The PDK used here is ASAP7 with modified .lib files: the timing, capacitance and power values were changed, while the .lef, .gds and wire RC files are unchanged. All results below are for the modified .lib, and differ from what the original PDK gives.

[src/rtl/img_rom_pkg.sv]
// Shared constants and types for the image-ROM arbiter: default geometry, ROM
// address width, slot-owner tag and the RGB565 to RGB444 reduction.
package img_rom_pkg;

  localparam int IMG_W  = 320;
  localparam int IMG_H  = 240;
  localparam int ADDR_W = 17;

  typedef enum logic [1:0] {
    OWN_IDLE = 2'd0,
    OWN_DISP = 2'd1,
    OWN_AUX  = 2'd2
  } owner_e;

  // Travels with each ROM access: who owns the slot, whether the display pixel
  // of that slot is active, and whether an aux read must come back as zero.
  typedef struct packed {
    owner_e owner;
    logic   pix_act;
    logic   aux_zero;
  } slot_t;

  localparam slot_t SLOT_IDLE = '{owner: OWN_IDLE, pix_act: 1'b0, aux_zero: 1'b0};

  function automatic logic [11:0] rgb565_to_444(input logic [15:0] word);
    return {word[15:12], word[10:7], word[4:1]};
  endfunction

endpackage

[src/rtl/img_addr_calc.sv]
// Source-image address for a 2x upscaled display: IMG_W * sy + sx, where sx/sy
// are the display coordinates already halved by the caller.
module img_addr_calc
  import img_rom_pkg::*;
#(
  parameter int IMG_W = img_rom_pkg::IMG_W
) (
  input  logic [8:0]        sx,
  input  logic [8:0]        sy,
  output logic [ADDR_W-1:0] addr
);

  generate
    if (IMG_W == 320) begin : g_shift_add
      // 320 = 256 + 64, so the multiply reduces to two shifted copies of sy.
      assign addr = {sy, 8'b0} + {2'b0, sy, 6'b0} + {8'b0, sx};
    end else begin : g_generic
      assign addr = ADDR_W'(IMG_W * int'(sy) + int'(sx));
    end
  endgenerate

endmodule

[src/rtl/img_rom_arbiter.sv]
// Shares one single-port image ROM between the 2x-upscaling display path and
// an auxiliary reader; display fetches own every even active pixel.
module img_rom_arbiter
  import img_rom_pkg::*;
#(
  parameter int IMG_W = img_rom_pkg::IMG_W,
  parameter int IMG_H = img_rom_pkg::IMG_H
) (
  input  logic              clk,
  input  logic              reset,
  input  logic              disp_en,
  input  logic [9:0]        x_pixel,
  input  logic [9:0]        y_pixel,
  output logic [3:0]        r_port,
  output logic [3:0]        g_port,
  output logic [3:0]        b_port,
  output logic [ADDR_W-1:0] rom_addr,
  input  logic [15:0]       rom_data,
  input  logic              aux_req,
  input  logic [ADDR_W-1:0] aux_addr,
  output logic              aux_gnt,
  output logic              aux_rvalid,
  output logic [15:0]       aux_rdata
);

  localparam logic [ADDR_W-1:0] IMG_PIXELS = ADDR_W'(IMG_W * IMG_H);

  logic              pix_act;
  logic              disp_slot;
  logic              aux_in_range;
  logic [ADDR_W-1:0] disp_addr;
  logic [ADDR_W-1:0] addr_next;
  slot_t             slot_now;
  slot_t             slot_s1;
  slot_t             slot_s2;
  logic [15:0]       held_word;
  logic [15:0]       held_next;
  logic [11:0]       rgb_q;
  logic [11:0]       rgb_next;
  logic              rvalid_next;
  logic [15:0]       rdata_next;

  img_addr_calc #(.IMG_W(IMG_W)) u_addr_calc (
    .sx   (x_pixel[9:1]),
    .sy   (y_pixel[9:1]),
    .addr (disp_addr)
  );

  // Slot decision: display owns even active pixels, aux gets everything else.
  always_comb begin
    // NOTE: every variable gets a default first so no path through always_comb infers a latch.
    slot_now     = SLOT_IDLE;
    addr_next    = '0;
    pix_act      = disp_en && (x_pixel < 10'd640) && (y_pixel < 10'd480);
    disp_slot    = pix_act && !x_pixel[0];
    aux_gnt      = aux_req && !disp_slot;
    aux_in_range = aux_addr < IMG_PIXELS;

    slot_now.pix_act = pix_act;
    if (disp_slot) begin
      slot_now.owner = OWN_DISP;
      addr_next      = disp_addr;
    end else if (aux_gnt) begin
      slot_now.owner    = OWN_AUX;
      slot_now.aux_zero = !aux_in_range;
      addr_next         = aux_in_range ? aux_addr : '0;
    end
  end

  // Address stage plus one stage covering the ROM's own registered read.
  always_ff @(posedge clk or posedge reset) begin
    if (reset) begin
      rom_addr <= '0;
      slot_s1  <= SLOT_IDLE;
      slot_s2  <= SLOT_IDLE;
    end else begin
      // NOTE: nonblocking assignments so each register samples pre-edge values and stages shift cleanly.
      rom_addr <= addr_next;
      slot_s1  <= slot_now;
      slot_s2  <= slot_s1;
    end
  end

  // rom_data now belongs to the slot tagged in slot_s2.
  always_comb begin
    held_next   = held_word;
    rgb_next    = '0;
    rvalid_next = 1'b0;
    rdata_next  = aux_rdata;

    if (slot_s2.owner == OWN_DISP) begin
      held_next = rom_data;
      rgb_next  = rgb565_to_444(rom_data);
    end else if (slot_s2.pix_act) begin
      rgb_next = rgb565_to_444(held_word);
    end

    if (slot_s2.owner == OWN_AUX) begin
      rvalid_next = 1'b1;
      rdata_next  = slot_s2.aux_zero ? 16'h0000 : rom_data;
    end
  end

  always_ff @(posedge clk or posedge reset) begin
    if (reset) begin
      held_word  <= '0;
      rgb_q      <= '0;
      aux_rvalid <= 1'b0;
      aux_rdata  <= '0;
    end else begin
      held_word  <= held_next;
      rgb_q      <= rgb_next;
      aux_rvalid <= rvalid_next;
      aux_rdata  <= rdata_next;
    end
  end

  assign {r_port, g_port, b_port} = rgb_q;

endmodule

[config.mk]
export PLATFORM = asap7
export DESIGN_NAME = img_rom_arbiter
export DESIGN_NICKNAME = d
export VERILOG_FILES = /design/src/rtl/img_rom_pkg.sv /design/src/rtl/img_addr_calc.sv /design/src/rtl/img_rom_arbiter.sv
export SDC_FILE = /design/constraint.sdc
export NUM_CORES = 1
export LEC_CHECK = 0
export BUFFER_PORTS_ARGS = -buffer_cell BUFx2_ASAP7_75t_R
export CORE_ASPECT_RATIO = 1.2
export CORE_UTILIZATION = 50
export CORNER = WC
export CTS_BUF_LIST = BUFx4_ASAP7_75t_R
export CTS_CLUSTER_DIAMETER = 15
export DETAILED_ROUTE_END_ITERATION = 16
export HOLD_SLACK_MARGIN = 8.0
export PLACE_DENSITY = 0.76
export SYNTH_ARGS = -nofsm -noshare
export SYNTH_HDL_FRONTEND = slang
export SYNTH_SLANG_ARGS = --single-unit
export WC_NLDM_LIB_FILES = /design/modified/asap7sc7p5t_AO_RVT_SS_nldm_211120.lib /design/modified/asap7sc7p5t_INVBUF_RVT_SS_nldm_220122.lib /design/modified/asap7sc7p5t_OA_RVT_SS_nldm_211120.lib /design/modified/asap7sc7p5t_SIMPLE_RVT_SS_nldm_211120.lib /design/modified/asap7sc7p5t_SEQ_RVT_SS_nldm_220123.lib
[constraint.sdc]
# times in ps, capacitances in fF
create_clock -name clk -period 740 [get_ports clk]
set_input_delay 37 -clock clk [delete_from_list [all_inputs] [get_ports clk]]
set_output_delay 37 -clock clk [all_outputs]
set_load 1 [all_outputs]
[asap7_excerpts/config.mk]
# Excerpt of asap7/config.mk
# A value set with ?= is a default, which the design's own settings replace.
export DONT_USE_CELLS          = *x1p*_ASAP7* *xp*_ASAP7*
export DONT_USE_CELLS          += SDF* ICG*
export IO_PLACER_H             ?= M4
export IO_PLACER_V             ?= M5
export PLACE_DENSITY ?= 0.60
export MIN_ROUTING_LAYER       ?= M2
export MIN_CLK_ROUTING_LAYER   ?= M4
export MAX_ROUTING_LAYER       ?= M7
[asap7_excerpts/tech.lef]
# Excerpt of asap7/lef/asap7_tech_1x_201209.lef
LAYER M1
  TYPE ROUTING ;
  DIRECTION VERTICAL ;
  PITCH 0.036 ;
  WIDTH 0.018 ;
END M1
LAYER M2
  TYPE ROUTING ;
  DIRECTION HORIZONTAL ;
  WIDTH 0.018 ;
  PITCH 0.045 0.036 ;
END M2
LAYER M3
  TYPE ROUTING ;
  DIRECTION VERTICAL ;
  PITCH 0.036 ;
  WIDTH 0.018 ;
END M3
LAYER M4
  TYPE ROUTING ;
  DIRECTION HORIZONTAL ;
  PITCH 0.048 ;
  WIDTH 0.024 ;
END M4
LAYER M5
  TYPE ROUTING ;
  DIRECTION VERTICAL ;
  PITCH 0.048 ;
  WIDTH 0.024 ;
END M5
LAYER M6
  TYPE ROUTING ;
  DIRECTION HORIZONTAL ;
  PITCH 0.064 ;
  WIDTH 0.032 ;
END M6
LAYER M7
  TYPE ROUTING ;
  DIRECTION VERTICAL ;
  PITCH 0.064 ;
  WIDTH 0.032 ;
  TYPE ROUTING ;
  DIRECTION VERTICAL ;
END M7
# Excerpt of asap7/lef/asap7sc7p5t_28_R_1x_220121a.lef
SITE asap7sc7p5t
  CLASS CORE ;
  SIZE 0.054 BY 0.270 ;
END asap7sc7p5t
[asap7_excerpts/setRC.tcl]
# Excerpt of asap7/setRC.tcl
# Resistance in kohm and capacitance in fF, per um of wire. Final timing uses extracted values instead.
set_layer_rc -layer M2 -resistance 4.62311E-02 -capacitance 1.84542E-01
set_layer_rc -layer M3 -resistance 3.63251E-02 -capacitance 1.53955E-01
set_layer_rc -layer M4 -resistance 2.03083E-02 -capacitance 1.89434E-01
set_layer_rc -layer M5 -resistance 1.93005E-02 -capacitance 1.71593E-01
set_layer_rc -layer M6 -resistance 1.18619E-02 -capacitance 1.76146E-01
set_layer_rc -layer M7 -resistance 1.25311E-02 -capacitance 1.47030E-01
set_wire_rc -signal -resistance 3.23151E-02 -capacitance 1.73323E-01
set_wire_rc -clock -resistance 5.13971E-02 -capacitance 1.44549E-01
[asap7_excerpts/modified/cells.lib]
/* Modified .lib (not the original ASAP7 values) */
/* Excerpt of the modified library that the flow read. It holds, for a selection of cell families,
   the type with the most instances after synthesis (run 1). Some cells of the worst setup path
   after synthesis (run 1) are included. Some of that path's arcs have their delay table, with only
   the index points near the path's slews and loads. The other tables are samples, cut to their
   first index points. Units and nominal conditions, the same in each file, are given once. Other
   cells, attributes and tables are omitted. */
/* /design/modified/asap7sc7p5t_AO_RVT_SS_nldm_211120.lib (modified) */
library (asap7sc7p5t_AO_RVT_SS_nldm_211120) {
  delay_model : table_lookup;
  capacitive_load_unit (1,ff);
  leakage_power_unit : "1pW";
  time_unit : "1ps";
  voltage_unit : "1V";
  nom_voltage : 0.63;
  lu_table_template (delay_template_7x7_x1) {
    variable_1 : input_net_transition;
    variable_2 : total_output_net_capacitance;
  }
  cell (AO21x1_ASAP7_75t_R) {
    area : 0.08748;
    leakage_power () {
      value : 2872.03;
    }
    pin (Y) {
      direction : output;
      function : "(A1 * A2) + (B)";
      timing () {
        related_pin : "A1";
        timing_sense : positive_unate;
        timing_type : combinational;
        cell_rise (delay_template_7x7_x1) {
          index_1 ("5, 10, 20");
          index_2 ("0.72, 1.44");
          values ( \
            "15.6995, 19.0402", \
            "16.5028, 19.8456", \
            "18.0567, 21.3776" \
          );
        }
      }
    }
    pin (A1) {
      direction : input;
      capacitance : 0.483636;
    }
    pin (A2) {
      direction : input;
      capacitance : 0.496557;
    }
    pin (B) {
      direction : input;
      capacitance : 0.497393;
    }
  }
}
/* /design/modified/asap7sc7p5t_INVBUF_RVT_SS_nldm_220122.lib (modified) */
library (asap7sc7p5t_INVBUF_RVT_SS_nldm_211120) {
  lu_table_template (delay_template_7x7_x1) {
    variable_1 : input_net_transition;
    variable_2 : total_output_net_capacitance;
  }
  power_lut_template (power_template_7x7_x1) {
    variable_1 : input_transition_time;
    variable_2 : total_output_net_capacitance;
  }
  cell (BUFx2_ASAP7_75t_R) {
    area : 0.0729;
    leakage_power () {
      value : 2470.53;
    }
    pin (Y) {
      direction : output;
      function : "A";
      timing () {
        related_pin : "A";
        timing_sense : positive_unate;
        timing_type : combinational;
        cell_rise (delay_template_7x7_x1) {
          index_1 ("5, 10");
          index_2 ("1.44, 2.88, 5.76");
          values ( \
            "19.7698, 24.0609, 31.886", \
            "21.3064, 25.6167, 33.3613" \
          );
        }
      }
      internal_power () {
        related_pin : "A";
        rise_power (power_template_7x7_x1) {
          index_1 ("5, 10");
          index_2 ("1.44, 2.88, 5.76");
          values ( \
            "0.0931151, 0.0973563, 0.100675", \
            "0.0918279, 0.0959269, 0.0992814" \
          );
        }
      }
    }
    pin (A) {
      direction : input;
      capacitance : 0.420395;
    }
  }
  cell (INVx1_ASAP7_75t_R) {
    area : 0.04374;
    leakage_power () {
      value : 1046.59;
    }
    pin (Y) {
      direction : output;
      function : "!A";
      timing () {
        related_pin : "A";
        timing_sense : negative_unate;
        timing_type : combinational;
        cell_fall (delay_template_7x7_x1) {
          index_1 ("20, 40, 80, 160");
          index_2 ("1.44, 2.88, 5.76");
          values ( \
            "16.0548, 22.5606, 35.5439", \
            "21.8862, 29.6895, 42.6614", \
            "29.9971, 40.9459, 57.0499", \
            "40.7989, 55.8859, 78.7451" \
          );
        }
      }
    }
    pin (A) {
      direction : input;
      capacitance : 0.561403;
    }
  }
}
/* /design/modified/asap7sc7p5t_OA_RVT_SS_nldm_211120.lib (modified) */
library (asap7sc7p5t_OA_RVT_SS_nldm_211120) {
  lu_table_template (delay_template_7x7_x1) {
    variable_1 : input_net_transition;
    variable_2 : total_output_net_capacitance;
  }
  power_lut_template (power_template_7x7_x1) {
    variable_1 : input_transition_time;
    variable_2 : total_output_net_capacitance;
  }
  cell (OA21x2_ASAP7_75t_R) {
    area : 0.10206;
    leakage_power () {
      value : 3818.39;
    }
    pin (Y) {
      direction : output;
      function : "(A1 * B) + (A2 * B)";
      timing () {
        related_pin : "A2";
        timing_sense : positive_unate;
        timing_type : combinational;
        cell_fall (delay_template_7x7_x1) {
          index_1 ("20, 40");
          index_2 ("1.44, 2.88");
          values ( \
            "39.0398, 44.18", \
            "45.0557, 50.1701" \
          );
        }
      }
      internal_power () {
        related_pin : "B";
        when : "(!A1 * A2)";
        rise_power (power_template_7x7_x1) {
          index_1 ("5, 10, 20");
          index_2 ("1.44, 2.88, 5.76");
          values ( \
            "0.117006, 0.122146, 0.126935", \
            "0.115369, 0.120328, 0.125199", \
            "0.112604, 0.117094, 0.121959" \
          );
        }
      }
    }
    pin (A1) {
      direction : input;
      capacitance : 0.379624;
    }
    pin (A2) {
      direction : input;
      capacitance : 0.401764;
    }
    pin (B) {
      direction : input;
      capacitance : 0.39339;
    }
  }
}
/* /design/modified/asap7sc7p5t_SIMPLE_RVT_SS_nldm_211120.lib (modified) */
library (asap7sc7p5t_SIMPLE_RVT_SS_nldm_211120) {
  lu_table_template (delay_template_7x7_x1) {
    variable_1 : input_net_transition;
    variable_2 : total_output_net_capacitance;
  }
  cell (AND3x1_ASAP7_75t_R) {
    area : 0.08748;
    leakage_power () {
      value : 1432.41;
    }
    pin (Y) {
      direction : output;
      function : "(A * B * C)";
      timing () {
        related_pin : "A";
        timing_sense : positive_unate;
        timing_type : combinational;
        cell_rise (delay_template_7x7_x1) {
          index_1 ("5, 10");
          index_2 ("0.72, 1.44");
          values ( \
            "29.1267, 34.4253", \
            "30.2261, 35.4935" \
          );
        }
      }
    }
    pin (A) {
      direction : input;
      capacitance : 0.576101;
    }
    pin (B) {
      direction : input;
      capacitance : 0.53669;
    }
    pin (C) {
      direction : input;
      capacitance : 0.53586;
    }
  }
  cell (FAx1_ASAP7_75t_R) {
    area : 0.20412;
    leakage_power () {
      value : 4282.36;
    }
    pin (CON) {
      direction : output;
      function : "(!A * !B) + (!A * !CI) + (!B * !CI)";
    }
    pin (SN) {
      direction : output;
      function : "(A * B * !CI) + (A * !B * CI) + (!A * B * CI) + (!A * !B * !CI)";
      timing () {
        related_pin : "B";
        timing_sense : non_unate;
        timing_type : combinational;
        cell_fall (delay_template_7x7_x1) {
          index_1 ("20, 40, 80");
          index_2 ("1.44, 2.88, 5.76");
          values ( \
            "79.2027, 121.253, 203.542", \
            "84.4895, 126.317, 208.808", \
            "96.3414, 137.585, 220.132" \
          );
        }
      }
    }
    pin (A) {
      direction : input;
      capacitance : 1.42921;
    }
    pin (B) {
      direction : input;
      capacitance : 1.5638;
    }
    pin (CI) {
      direction : input;
      capacitance : 1.18668;
    }
  }
  cell (NAND2x1_ASAP7_75t_R) {
    area : 0.08748;
    leakage_power () {
      value : 1968.41;
    }
    pin (Y) {
      direction : output;
      function : "(!A) + (!B)";
      timing () {
        related_pin : "A";
        timing_sense : negative_unate;
        timing_type : combinational;
        cell_rise (delay_template_7x7_x1) {
          index_1 ("5, 10");
          index_2 ("0.72, 1.44");
          values ( \
            "14.3414, 18.8888", \
            "15.9167, 20.5032" \
          );
        }
      }
    }
    pin (A) {
      direction : input;
      capacitance : 0.952646;
    }
    pin (B) {
      direction : input;
      capacitance : 0.952177;
    }
  }
  cell (NOR3x1_ASAP7_75t_R) {
    area : 0.16038;
    leakage_power () {
      value : 1795.94;
    }
    pin (Y) {
      direction : output;
      function : "(!A * !B * !C)";
      timing () {
        related_pin : "A";
        timing_sense : negative_unate;
        timing_type : combinational;
        cell_rise (delay_template_7x7_x1) {
          index_1 ("5, 10");
          index_2 ("0.72, 1.44");
          values ( \
            "13.4794, 18.1503", \
            "14.5131, 19.2346" \
          );
        }
      }
    }
    pin (A) {
      direction : input;
      capacitance : 1.02642;
    }
    pin (B) {
      direction : input;
      capacitance : 0.994962;
    }
    pin (C) {
      direction : input;
      capacitance : 0.957513;
    }
  }
  cell (OR2x2_ASAP7_75t_R) {
    area : 0.08748;
    leakage_power () {
      value : 3505.99;
    }
    pin (Y) {
      direction : output;
      function : "(A) + (B)";
      timing () {
        related_pin : "B";
        timing_sense : positive_unate;
        timing_type : combinational;
        cell_fall (delay_template_7x7_x1) {
          index_1 ("20, 40");
          index_2 ("1.44, 2.88, 5.76");
          values ( \
            "46.1659, 52.3947, 62.6423", \
            "53.5931, 59.7726, 69.9659" \
          );
        }
      }
    }
    pin (A) {
      direction : input;
      capacitance : 0.406809;
    }
    pin (B) {
      direction : input;
      capacitance : 0.418666;
    }
  }
  cell (OR3x2_ASAP7_75t_R) {
    area : 0.10206;
    pin (Y) {
      direction : output;
      function : "(A) + (B) + (C)";
      timing () {
        related_pin : "B";
        timing_sense : positive_unate;
        timing_type : combinational;
        cell_fall (delay_template_7x7_x1) {
          index_1 ("5, 10, 20");
          index_2 ("1.44, 2.88");
          values ( \
            "63.1274, 70.7783", \
            "64.5081, 72.1667", \
            "67.0595, 74.7005" \
          );
        }
      }
    }
    pin (A) {
      direction : input;
      capacitance : 0.472776;
    }
    pin (B) {
      direction : input;
      capacitance : 0.437534;
    }
    pin (C) {
      direction : input;
      capacitance : 0.462935;
    }
  }
  cell (TIEHIx1_ASAP7_75t_R) {
    area : 0.04374;
    leakage_power () {
      value : 1.17366;
    }
    pin (H) {
      direction : output;
      function : "1";
    }
  }
  cell (XNOR2x2_ASAP7_75t_R) {
    area : 0.16038;
    leakage_power () {
      value : 6100.73;
    }
    pin (Y) {
      direction : output;
      function : "(A * B) + (!A * !B)";
      timing () {
        related_pin : "A";
        timing_sense : positive_unate;
        timing_type : combinational;
        when : "B";
        cell_rise (delay_template_7x7_x1) {
          index_1 ("5, 10");
          index_2 ("1.44, 2.88, 5.76");
          values ( \
            "26.103, 30.9203, 39.2438", \
            "27.1863, 32.0053, 40.3296" \
          );
        }
      }
    }
    pin (A) {
      direction : input;
      capacitance : 0.721753;
    }
    pin (B) {
      direction : input;
      capacitance : 0.687033;
    }
  }
}
/* /design/modified/asap7sc7p5t_SEQ_RVT_SS_nldm_220123.lib (modified) */
library (asap7sc7p5t_SEQ_RVT_SS_nldm_220123) {
  lu_table_template (delay_template_7x7) {
    variable_1 : input_net_transition;
    variable_2 : total_output_net_capacitance;
  }
  power_lut_template (passive_power_template_7x1) {
    variable_1 : input_transition_time;
  }
  cell (DFFASRHQNx1_ASAP7_75t_R) {
    area : 0.37908;
    leakage_power () {
      value : 4284.7;
    }
    pin (QN) {
      direction : output;
      function : "IQN";
      timing () {
        related_pin : "CLK";
        timing_sense : non_unate;
        timing_type : rising_edge;
        cell_rise (delay_template_7x7) {
          index_1 ("5, 10");
          index_2 ("0.72, 1.44, 2.88");
          values ( \
            "70.1323, 77.694, 90.2327", \
            "71.8454, 79.4207, 91.9558" \
          );
        }
      }
    }
    pin (CLK) {
      direction : input;
      capacitance : 0.455681;
      internal_power () {
        when : "(!D * !RESETN * !SETN * !QN)";
        rise_power (passive_power_template_7x1) {
          index_1 ("5, 10, 20");
          values ( \
            "0.233495, 0.231766, 0.229027" \
          );
        }
      }
    }
    pin (D) {
      direction : input;
      capacitance : 0.554202;
    }
    pin (RESETN) {
      direction : input;
      capacitance : 0.739226;
    }
    pin (SETN) {
      direction : input;
      capacitance : 1.07773;
    }
    ff (IQN,IQNN) {
      clear : "!SETN";
      clocked_on : "CLK";
      next_state : "!D";
      preset : "!RESETN";
    }
  }
}
(results with the modified .lib)
* Word level (Yosys, flattened, before mapping)
Index checks and enable logic that the tools add are counted.
W data, S select, Z words.
** Storage, ports and cells
- Register bits after elaboration :: 70
- Input bits :: 57
- Word-level logic and storage cells :: 36
- Output and inout port bits :: 47
** Cells by class
- Reductions and logical operators :: 7
- Order comparisons :: 3
- Equal/unequal tests :: 2
- Add/sub/neg operators :: 2
- Muxes and demuxes :: 11
** Operators with widths (number)
- $mux W17 :: 3
- $mux W12 :: 2
- $add A17 B15 Y17 :: 1
- $add A17 B9 Y17 :: 1
- $lt A17 B17 Y1 const B :: 1
- $mux W16 :: 1
- $lt A10 B10 Y1 const B :: 1
- $lt A10 B9 Y1 const B :: 1
- $logic_and A1 B1 Y1 :: 4
- $mux W2 :: 2
- $logic_not A1 Y1 :: 3
- $mux W1 :: 3
- $eq A2 B1 Y1 const B :: 1
- $eq A2 B2 Y1 const B :: 1

* Logic depth before layout (Yosys ltp)
Gate-level depths: netlist (run 1).
- Depth in word-level cells :: 8
- Depth in mapped cells :: 11
- Depth with buffers taken out :: 10

* Modules after synthesis
From an unflattened synthesis (run 1), not the netlist that was laid out.
** Second synthesis, totals
- Cells, all modules :: 406
- Area total of the unflattened synthesis :: 54.471 sq um
** Modules (own cells, without submodules)
- img_rom_arbiter :: instances 1, area an instance 43.259 sq um, sequential area each 25.019 sq um, cells each 299
- img_addr_calc :: instances 1, area an instance 11.212 sq um, sequential area each 0.000 sq um, cells each 107

* Least setup slack after synthesis (run 1)
No wires, ideal clock.
- Path type :: input to register
- Start point :: input y_pixel[1]
- End point :: register rom_addr[15]
- Data required time :: 726.9 ps
- Cell stages on the path :: 10
- Path buffers :: 0
- Setup time :: 13.1 ps
- Slack :: 194.8 ps
- Arrival :: 532.1 ps
- Cell sequence :: INVx1 > FAx1 > FAx1 > INVx1 > OA211x2 > OR2x2 > OA21x2 > OA211x2 > OA21x2 > OR3x2
** On the way
- Longest elaborated chain between the ends :: 7
- Elaborated cells on any way between the ends :: 9
- Classes of those cells :: 2 x add/sub; 1 x order compare; 2 x mux; 4 x reduce/logical
** Ends and longest elaborated chain
- start: declaration :: line img_rom_arbiter.sv:13 : input logic [9:0] y_pixel,
- parallel branches: the longest is 6 deep, another holds $add A17 B15 Y17
- $mux W17 (*) :: line img_rom_arbiter.sv:60 : if (disp_slot) begin
- named net addr_next[15] :: line img_rom_arbiter.sv:32 : logic [ADDR_W-1:0] addr_next;
- end signal: assignment :: line img_rom_arbiter.sv:78 : rom_addr <= addr_next;
- end: declaration :: line img_rom_arbiter.sv:17 : output logic [ADDR_W-1:0] rom_addr,
Mark *: on every way through the listed nets, which the timed path passes.
A chain may end at the register's enable or synchronous reset.

* Final worst setup path (run 1)
Same ends and word-level chain as after synthesis.

* Cells and area after synthesis (run 1), for the excerpt's cell types
** Cells by type
- INVx1 :: number 69, area of all instances 3.018 sq um
- DFFASRHQNx1 :: number 66, area of all instances 25.019 sq um
- BUFx2 :: number 57, area of all instances 4.155 sq um
- OA21x2 :: number 30, area of all instances 3.062 sq um
- AND3x1 :: number 25, area of all instances 2.187 sq um
- AO21x1 :: number 24, area of all instances 2.100 sq um
- NAND2x1 :: number 18, area of all instances 1.575 sq um
- XNOR2x2 :: number 11, area of all instances 1.764 sq um
- OR2x2 :: number 6, area of all instances 0.525 sq um
- FAx1 :: number 2, area of all instances 0.408 sq um
- NOR3x1 :: number 1, area of all instances 0.160 sq um
- OR3x2 :: number 1, area of all instances 0.102 sq um
- TIEHIx1 :: number 1, area of all instances 0.044 sq um
- other types (22) :: number 86, area of all instances 10.352 sq um
- all cells :: number 397, area of all instances 54.471 sq um

* Cell delays on the worst setup path before layout (run 1)
No wires, ideal clock.
** Start of the path
- Path type :: input to register
- Input arrival :: 37.0 ps
** Arc by arc
- INVx1 :: timing arc A to Y, edge in and out fall to rise, input transition 0.0 ps, load capacitance 1.56 fF, cell delay 12.7 ps, output arrival 49.7 ps
- FAx1 :: timing arc B to SN, edge in and out rise to fall, input transition 23.9 ps, load capacitance 2.27 fF, cell delay 104.4 ps, output arrival 154.1 ps
- FAx1 :: timing arc B to CON, edge in and out fall to rise, input transition 75.3 ps, load capacitance 1.19 fF, cell delay 55.3 ps, output arrival 209.3 ps
- INVx1 :: timing arc A to Y, edge in and out rise to fall, input transition 72.9 ps, load capacitance 1.71 fF, cell delay 30.5 ps, output arrival 239.8 ps
- OA211x2 :: timing arc C to Y, edge in and out fall to fall, input transition 32.2 ps, load capacitance 1.75 fF, cell delay 64.2 ps, output arrival 304.0 ps
- OR2x2 :: timing arc B to Y, edge in and out fall to fall, input transition 25.3 ps, load capacitance 0.38 fF, cell delay 43.6 ps, output arrival 347.6 ps
- OA21x2 :: timing arc A1 to Y, edge in and out fall to fall, input transition 14.8 ps, load capacitance 1.44 fF, cell delay 37.5 ps, output arrival 385.1 ps
- OA211x2 :: timing arc A2 to Y, edge in and out fall to fall, input transition 17.3 ps, load capacitance 1.40 fF, cell delay 50.1 ps, output arrival 435.2 ps
- OA21x2 :: timing arc A2 to Y, edge in and out fall to fall, input transition 23.6 ps, load capacitance 0.44 fF, cell delay 36.5 ps, output arrival 471.7 ps
- OR3x2 :: timing arc B to Y, edge in and out fall to fall, input transition 12.5 ps, load capacitance 0.55 fF, cell delay 60.4 ps, output arrival 532.1 ps
** At the end point
- Arrival :: 532.1 ps
- Data required time :: 726.9 ps
- Slack :: 194.8 ps

(results with the modified .lib)
==> results of run 1 <==
[tightest hold or removal path, delay by kind of cell]
| family | cells | cell delay [ps] |
|---|---|---|
| AND/OR/NAND/NOR | 1 | 21 |
| buffers and inverters | 2 | 44 |
[cells in the final DEF (no fill, tap or decap), types with 3 or more instances in the layout]
cell         instances
AND2x2              17
AND3x1              25
AO21x1              24
AO221x1              3
AO32x1              14
BUFx2              166
BUFx4               11
DFFASRHQNx1         66
INVx1               68
INVx2                5
NAND2x1             18
OA211x2              4
OA21x2              30
OAI21x1             13
OAI22x1              3
OR2x2                6
TIEHIx1             66
XNOR2x2             11
XOR2x2               8
[metal layers]
metal  part of all wire  vias up
M6                    0        0
M3                 0.54      231
M7                    0        -
M5                0.048        0
M1                    -     1549
M2                 0.32     2104
M4                0.085       63
[logic make-up (layout without fill, tap and decap cells)]
group / Yosys count / count (layout) / synth area share
DFF: 66 / 66 / 0.459
buffers and inverters: 132 / 254 / 0.141
other: 1 / 66 / 0.000803
adders and majority gates: 4 / 4 / 0.0123
xor gates and xnor gates: 19 / 19 / 0.0559
and+or+nand+nor: 75 / 75 / 0.123
AOI/OAI and AO/OA: 100 / 100 / 0.207
[layout make-up]
class | count | area, sq um
Fill cell | 581 | 38.3
Sequential cell | 66 | 25.0
Multi-Input combinational cell | 198 | 21.7
Timing Repair Buffer | 168 | 12.3
Inverter | 70 | 3.11
Tie cell | 66 | 2.89
Tap cell | 84 | 2.45
Clock buffer | 11 | 1.12
Clock inverter | 5 | 0.306
[registers in the layout (all words and copies together) (netlist names)]
register	count
aux_rdata	16
aux_rvalid	1
held_word	12
rgb_q	12
rom_addr	17
slot_s1	4
slot_s2	4
[metrics by stage]
step / cell area [sq um] / hold WS [ps]
2_1_floorplan: 57.3 / 37.0
3_3_place_gp: 62.8 / 42.5
3_5_place_dp: 62.8 / 42.9
4_1_cts: 68.5 / 8.13
5_1_grt: 68.9 / 8.21
6_report: 68.9 / 12.5
[worst paths after layout]
kind | to | startpoint | slack, ps | depth (start not counted)
setup / recovery | rom_addr[15] | y_pixel[1] | 157 | 11
hold / removal | slot_s1[0] | aux_addr[16] | 12 | 3
setup reg to reg | aux_rdata[11] | slot_s2[3] | 357 | 5
hold reg to reg | slot_s2[0] | slot_s1[0] | 59 | 1
max in group asynchronous | rgb_q[11] | reset | 602 | 5
min in group asynchronous | rom_addr[16] | reset | 28 | 5
[power by group]
part           switching, mW  internal (mW)  leakage [nW]  total (mW)
combinational         0.0252         0.0257           717      0.0517
sequential           0.00534         0.0820           155      0.0875
clock                 0.0277         0.0155          29.5      0.0432
==> qor.csv, run 1 <==
metric,value,unit
status,"complete, no violations",
clock sinks,66,
Tot GR Track Use,0.0875,
top post-synthesis cells by count,"INVx1 (69), DFFASRHQNx1 (66), BUFx2 (57), OA21x2 (30), AND3x1 (25)",
horizontal die dimension,11.5,microns
root buffer cell,BUFx4,
actual slew at the worst max-slew pin,245,ps
crit path cell chain,BUFx2 -> INVx1 -> FAx1 -> FAx1 -> INVx1 -> OA211x2 -> OR2x2 -> OA21x2 -> OA211x2 -> OA21x2 -> OR3x2,
Initial Util,0.508,
TritonRoute pass-1 iters,3,
critical path startpoint category,input pin,
M4 usage,0.0266,
total power,0.182,mW
Crit-path slowest cell,FAx1,
Post-CTS Resized,0,
unrepaired setup endpoints after global routing,false,
cells after synthesis,397,
DR vias/cell,5.91,
final setup margin,157,ps
post-DP HPWL,778,microns
Fin. Hold Viols,0,
clk slew on worst S/H paths,24,ps
pin count of the biggest net entering global routing,63,
H-tree depth,3,
fraction of registers with async set or reset after synthesis,1.00,
CTS tree,done,
GR peak layer,M3,
top post-synthesis cells by area,"DFFASRHQNx1 (46%), BUFx2 (7.6%), OA21x2 (5.6%)",
Most used DFF post-synth,DFFASRHQNx1,
"Min Clock Period, post-route",583,ps
M2 wire length,348,microns
GRT M3 Usage,0.193,
CP Max Fanout,8,
critical path's top delay family,adder cells,
first-pass GRT wire length,1780,microns
"Req. time, crit path",797,ps
DR WL M3,584,microns
Placement Setup Slack,87.3,ps
Vias,3947,
initial DRC count,128,
CP Capture Type,register,
PortBufs,102,
Routed Antenna Nets,0,
"Data arrival, critical path",640,ps
Pwr Density,2650,nW/um^2
Max Freq,1.72,GHz
n_diodes,0,
worst skew pair latency,69,ps
"Seq/Total Area, Yosys",0.459,
Buf/Inv on CP,3,
cts bufs inserted,9,
final cycle utilization of the critical path,0.788,
dpl cells,588,
most common cell in the synthesized netlist,INVx1,
wire per inst,1.61,microns
peak supply drop,1.42,mV
delay of the slowest cell on the worst path,160,ps
Synth-to-Final Area Change,26.4,%
die height,13.4,microns
max_cap viols,0,
Top-Level Pins,104,
DRC,0,
"Slew Viols, Final",0,
type of the worst setup path,input pin to register,
proportion of layout cells with a drive suffix above 1,0.464,
slew margin rel.,0.233,
Final nets,638,
setup_tns,0,ps
Std-Cell Rows,42,
final core utilization,0.643,
Synth top area share,0.459,
vias in the first global route,3908,
Synth cell types,35,
Yosys reg bits,66,
cts-stage hold buffer count,59,
Final GP Congestion,0.533,
Ys Warns,1,
Yosys top cell by area,DFFASRHQNx1,
remaining global-route overflow,0,
setup bufs post-CTS,0,
Post-Route Skew,4.23,ps
Layout Cells excl Fill,668,
M4 routed WL,91,microns
Max Root-Sink Buffers,2,
M2 usage,0.174,
Die ar.,155,sq um
Lkg Pwr,902,nW
"Cell Area, Synth",54.5,sq um
# setup viols final,0,
Hold Path Class,input pin to register,
Total Wirelength,1080,microns
Syn Area/Cell,0.137,sq um
core area,107,sq um
(Power assumes the default switching activity.)
==> run 2: changes to the inputs <==
Settings changed: ABC_AREA from default to 1, PLACE_DENSITY 0.76 to 0.77.
Clock period 740 ps to 555 ps, I/O delays scaled along.
(results with the modified .lib)
==> qor.csv, run 2 <==
metric,value,unit
Top-Level Pins,104,
CP Max Fanout,3,
"Min Clock Period, post-route",399,ps
PortBufs,102,
"Seq/Total Area, Yosys",0.484,
reg2reg end,rgb_q[2],
top post-synthesis cells by count,"INVx1 (95), DFFASRHQNx1 (66), AO21x1 (37), NOR2x1 (20), AND3x1 (19)",
Critical Path End,rom_addr[11],
CP Capture Type,register,
clock sinks,66,
status,"complete, no violations",
"commonest non-fill, non-tap cells in the layout","BUFx2 (178), INVx1 (94), DFFASRHQNx1 (66), TIEHIx1 (66), AO21x1 (37)",
Synth cell types,30,
critical path startpoint category,input pin,
pin count of the biggest net entering global routing,47,
most common cell in the synthesized netlist,INVx1,
Worst R2R Start,slot_s2[2],
Routed Antenna Nets,0,
initial DRC count,62,
Most used DFF post-synth,DFFASRHQNx1,
max reg flops,17,
most frequent CP cell,INVx1,
worst skew pair latency,68,ps
Synth-to-Final Area Change,32.9,%
Lkg Pwr,847,nW
Max Root-Sink Buffers,2,
crit path from,y_pixel[1],
Layout Cells excl Fill,679,
type of the worst setup path,input pin to register,
slew margin rel.,0.340,
Hold Path Class,input pin to register,
fraction of registers with async set or reset after synthesis,1.00,
root buffer cell,BUFx4,
crit path cell chain,BUFx2 -> INVx1 -> FAx1 -> FAx1 -> INVx1 -> AO31x2 -> XNOR2x2 -> AOI22x1 -> INVx1,
Std-Cell Rows,40,
"most common cell after layout, fill and taps aside",BUFx2,
Pwr Density,3350,nW/um^2
CTS tree,done,
Tot GR Track Use,0.0842,
Yosys reg bits,66,
Fin. Hold Viols,0,
cells after synthesis,366,
total power,0.230,mW
Synth top area share,0.484,
Yosys top cell by area,DFFASRHQNx1,
Post-Route Skew,3.77,ps
H-tree depth,3,
CP Depth,9,
Vias,3767,
remaining global-route overflow,0,
Die ar.,148,sq um
clk slew on worst S/H paths,24,ps
Fin Hold WS,13.8,ps
Placement Setup Slack,83.6,ps
post-DP HPWL,727,microns
core area,99.7,sq um
horizontal die dimension,11.3,microns
Total Wirelength,970,microns
Buf/Inv on CP,4,
setup_tns,0,ps
"Data arrival, critical path",437,ps
Largest regs,"rom_addr (17), aux_rdata (16)",
Syn Area/Cell,0.141,sq um
cts bufs inserted,9,
final setup margin,156,ps
DRC,0,
peak supply drop,1.43,mV
proportion of layout cells with a drive suffix above 1,0.397,
"Req. time, crit path",593,ps
delay of the slowest cell on the worst path,154,ps
max_cap viols,0,
top post-synthesis cells by area,"DFFASRHQNx1 (48%), INVx1 (8.0%), AO21x1 (6.3%)",
n_diodes,0,
wire per inst,1.43,microns
setup bufs post-CTS,0,
"Cell Area, Synth",51.7,sq um
"Slew Viols, Final",0,
Max Freq,2.51,GHz
unrepaired setup endpoints after global routing,false,
most flop-heavy register,rom_addr,
Ys Warns,1,
Final GP Congestion,0.538,
# setup viols final,0,
R2R cell count,5,
Initial Util,0.518,
actual slew at the worst max-slew pin,211,ps
Crit-path slowest cell,FAx1,
die height,13.1,microns
dpl cells,590,
vias in the first global route,3730,
Final nets,656,
DR vias/cell,5.55,
critical path's top delay family,adder cells,
final cycle utilization of the critical path,0.718,
R2R setup slack,236,ps
TritonRoute pass-1 iters,3,
first-pass GRT wire length,1620,microns
[run 2: cell count changes after synthesis, moves of 6 or more]
cell | before | now
AOI21x1 | 0 | 15
AO21x1 | 24 | 37
NOR2x1 | 1 | 20
XOR2x2 | 8 | 18
INVx1 | 69 | 95
XNOR2x2 | 11 | 2
OA21x2 | 30 | 3
BUFx2 | 57 | 15
OAI21x1 | 13 | 3
AND3x1 | 25 | 19
BUFx6f | 0 | 8
AOI22x1 | 1 | 16
OR2x2 | 6 | 0
NAND2x1 | 18 | 8
[run 2: kinds of logic (layout without fill, tap and decap cells)]
| group | after synthesis | count (layout) | share of synthesized area |
|---|---|---|---|
| simple gates | 65 | 65 | 0.117 |
| fa+ha+maj | 2 | 2 | 0.00790 |
| other cells | 1 | 66 | 0.000847 |
| flops | 66 | 66 | 0.484 |
| xor+xnor | 21 | 21 | 0.0655 |
| buf+inv | 123 | 291 | 0.135 |
| compound gates | 88 | 88 | 0.190 |
[run 2: per-stage QoR]
stage	utilization	instance area [sq um]
after CTS	0.688	68.7
final	0.688	68.7
after detailed placement	0.620	61.9
after global placement	0.620	61.9
after floorplan	-	54.5
after global routing	0.688	68.7
[run 2: final cells by class]
class	count	area (sq um)
well taps	80	2.33
inverters	98	4.39
flip-flops and latches	66	25.0
fillers	509	31.1
clock buffers	11	1.12
multi-input cells	176	19.6
clock inverters	2	0.117
repair buffers	180	13.2
tie cells	66	2.89
[run 2: routing by layer]
layer  vias up  share of wire  wire length (microns)  global-route usage
M2        1926           0.29                    281               0.155
M6           0              0                      0                   0
M5           0          0.066                     64              0.0468
M1        1514              -                      -                   -
M4          68           0.12                    116              0.0344
M3         259           0.52                    508               0.177
M7           -              0                      0                   0
[run 2: power by group]
group	switching [mW]	internal, mW	total, mW
combinational	0.0388	0.0286	0.0681
clock	0.0337	0.0196	0.0533
sequential	0.00416	0.104	0.108
total	0.0766	0.152	0.230
[run 2: worst min-delay path, delay by kind of cell]
| family | cells | cell delay (ps) |
|---|---|---|
| buffers and inverters | 2 | 40 |
| and+or+nand+nor | 1 | 20 |
| AOI/OAI and AO/OA | 1 | 17 |
[run 2: timing repair]
action	CTS	global route
hold buffers	76	0
endpoints found under the hold margin	83	0
gates resized for setup	0	0
[run 2: worst min-delay path by stage]
stage                     start      endpoint  cells past startpoint  slack, ps
CTS                 rom_data[6]  aux_rdata[6]                      4         11
detailed placement   x_pixel[5]   rom_addr[4]                      2         48
global placement    aux_addr[9]   rom_addr[9]                      3         48
floorplan           aux_addr[9]   rom_addr[9]                      2         25
global route        rom_data[0]  aux_rdata[0]                      4          9
finish              rom_data[5]  aux_rdata[5]                      4         14
==> run 3: changes to the inputs <==
Settings changed: PLACE_DENSITY 0.77 to 0.8.
Clock period 555 ps to 340 ps, I/O delays scaled along.
(results with the modified .lib)
==> qor.csv, run 3 (synthesis results as in run 2) <==
metric,value,unit
status,"complete, no violations",
"Slew Viols, Final",0,
root buffer cell,BUFx4,
"Data arrival, critical path",332,ps
Max Root-Sink Buffers,2,
Std-Cell Rows,40,
Clk pwr share,0.244,
PortBufs,102,
Buf/Inv on CP,3,
Crit-path slowest cell,DFFASRHQNx1,
vias in the first global route,4150,
Tot GR Track Use,0.0956,
slew margin rel.,0.473,
Lkg Pwr,979,nW
"Req. time, crit path",382,ps
first-pass GRT wire length,1830,microns
# fillers,452,
Sw Ratio,0.355,
H-tree depth,3,
Largest regs,"rom_addr (17), aux_rdata (16)",
die height,13.1,microns
Vias,4114,
clk slew on worst S/H paths,27,ps
max reg flops,17,
type of the worst setup path,register to register,
Final nets,718,
remaining global-route overflow,0,
horizontal die dimension,11.3,microns
Die ar.,148,sq um
CP Max Fanout,16,
"commonest non-fill, non-tap cells in the layout","BUFx2 (227), INVx1 (92), DFFASRHQNx1 (66), TIEHIx1 (66), AO21x1 (37)",
peak supply drop,2.92,mV
initial DRC count,75,
Gate power share,0.311,
Hold Path Class,input pin to register,
Reg power frac,0.445,
cts bufs inserted,9,
Seq. cell area,25.0,sq um
Routed Antenna Nets,0,
pin count of the biggest net entering global routing,40,
setup_tns,0,ps
DRC,0,
crit path from,slot_s2[3],
Post-CTS Resized,0,
reg2reg end,rgb_q[8],
CTS tree,done,
core area,99.7,sq um
"Min Clock Period, post-route",290,ps
DR vias/cell,5.53,
critical path startpoint category,register,
Post-Route Skew,5.18,ps
Critical Path End,rgb_q[8],
# setup viols final,0,
clock sinks,66,
CP Depth,6,
placed inst area,63.7,sq um
CP Capture Type,register,
Pwr Density,5330,nW/um^2
post-DP HPWL,752,microns
Total Wirelength,1120,microns
Synth-to-Final Area Change,43.6,%
critical path's top delay family,flip-flops,
R2R cell count,6,
crit path cell chain,AND2x2 -> BUFx6f -> NOR2x1 -> AOI22x1 -> BUFx2 -> INVx1,
TritonRoute pass-1 iters,4,
n_diodes,0,
proportion of layout cells with a drive suffix above 1,0.459,
Final GP Congestion,0.527,
Worst R2R Start,slot_s2[3],
Max Freq,3.45,GHz
switching pwr,0.140,mW
Top-Level Pins,104,
"most common cell after layout, fill and taps aside",BUFx2,
most flop-heavy register,rom_addr,
R2R setup slack,50,ps
final instance area,74.2,sq um
actual slew at the worst max-slew pin,169,ps
Initial Util,0.518,
unrepaired setup endpoints after global routing,false,
delay of the slowest cell on the worst path,90,ps
area of the multi-input gates,19.6,sq um
internal power,0.254,mW
max_cap viols,0,
final cycle utilization of the critical path,0.854,
Fin. Hold Viols,0,
wire per inst,1.51,microns
worst skew pair latency,70,ps
run 3: cell types whose count changed in the layout (fill, tap and decap cells not counted), sizes merged:
cell / before / now
BUF: 191 / 251
INV: 100 / 104
CKINVDC: 0 / 1
run 3: per-stage QoR:
stage	worst slack [ps]	instances	hold WS (ps)	total power, mW	utilization
CTS	50.3	742	8.36	0.394	0.743
detailed placement	4.91	603	37.0	0.286	0.639
global route	40.9	744	9.75	0.410	0.744
finish	49.7	744	14.3	0.395	0.744
floorplan	-15.0	431	14.3	0.260	-
global placement	13.3	603	36.8	0.284	0.639
run 3: worst min path at each step:
stage / to / cells after the start / slack (ps) / from
6_report: slot_s1[1] / 4 / 14 / disp_en
3_5_place_dp: rom_addr[2] / 2 / 37 / x_pixel[3]
2_1_floorplan: rom_addr[9] / 2 / 14 / aux_addr[9]
4_1_cts: held_word[14] / 4 / 8 / rom_data[14]
5_1_grt: slot_s1[1] / 4 / 10 / disp_en
3_3_place_gp: rom_addr[9] / 3 / 37 / aux_addr[9]
run 3: power by group through the flow:
stage	registers (mW)	clock network (mW)	logic [mW]
2_1_floorplan	0.179	0	0.0807
3_3_place_gp	0.179	0	0.105
3_5_place_dp	0.179	0	0.107
4_1_cts	0.176	0.0968	0.121
5_1_grt	0.177	0.103	0.130
6_report	0.176	0.0963	0.123
run 3: what timing repair did:
item / in CTS / in global routing
hold endpoints to repair: 97 / 2
setup buffers: 0 / 0
hold buffers: 123 / 2
run 3: cell type report:
class	instances	share of cell area
tie cells	66	0.0389
flip-flops and latches	66	0.337
well taps	80	0.0314
clock buffers	9	0.0124
repair buffers	242	0.244
clock inverters	7	0.00668
multi-input cells	176	0.265
inverters	98	0.0652
run 3: routing by layer:
layer  wire, microns  track usage
M2               315        0.165
M3               639        0.222
M4               109       0.0335
M5                57       0.0411
M6                 0            0
M7                 0            0
run 3: tightest hold or removal path, stage by stage:
cell,delay (ps)
BUFx2,19
BUFx2,21
OA21x2,23
AND2x4,26
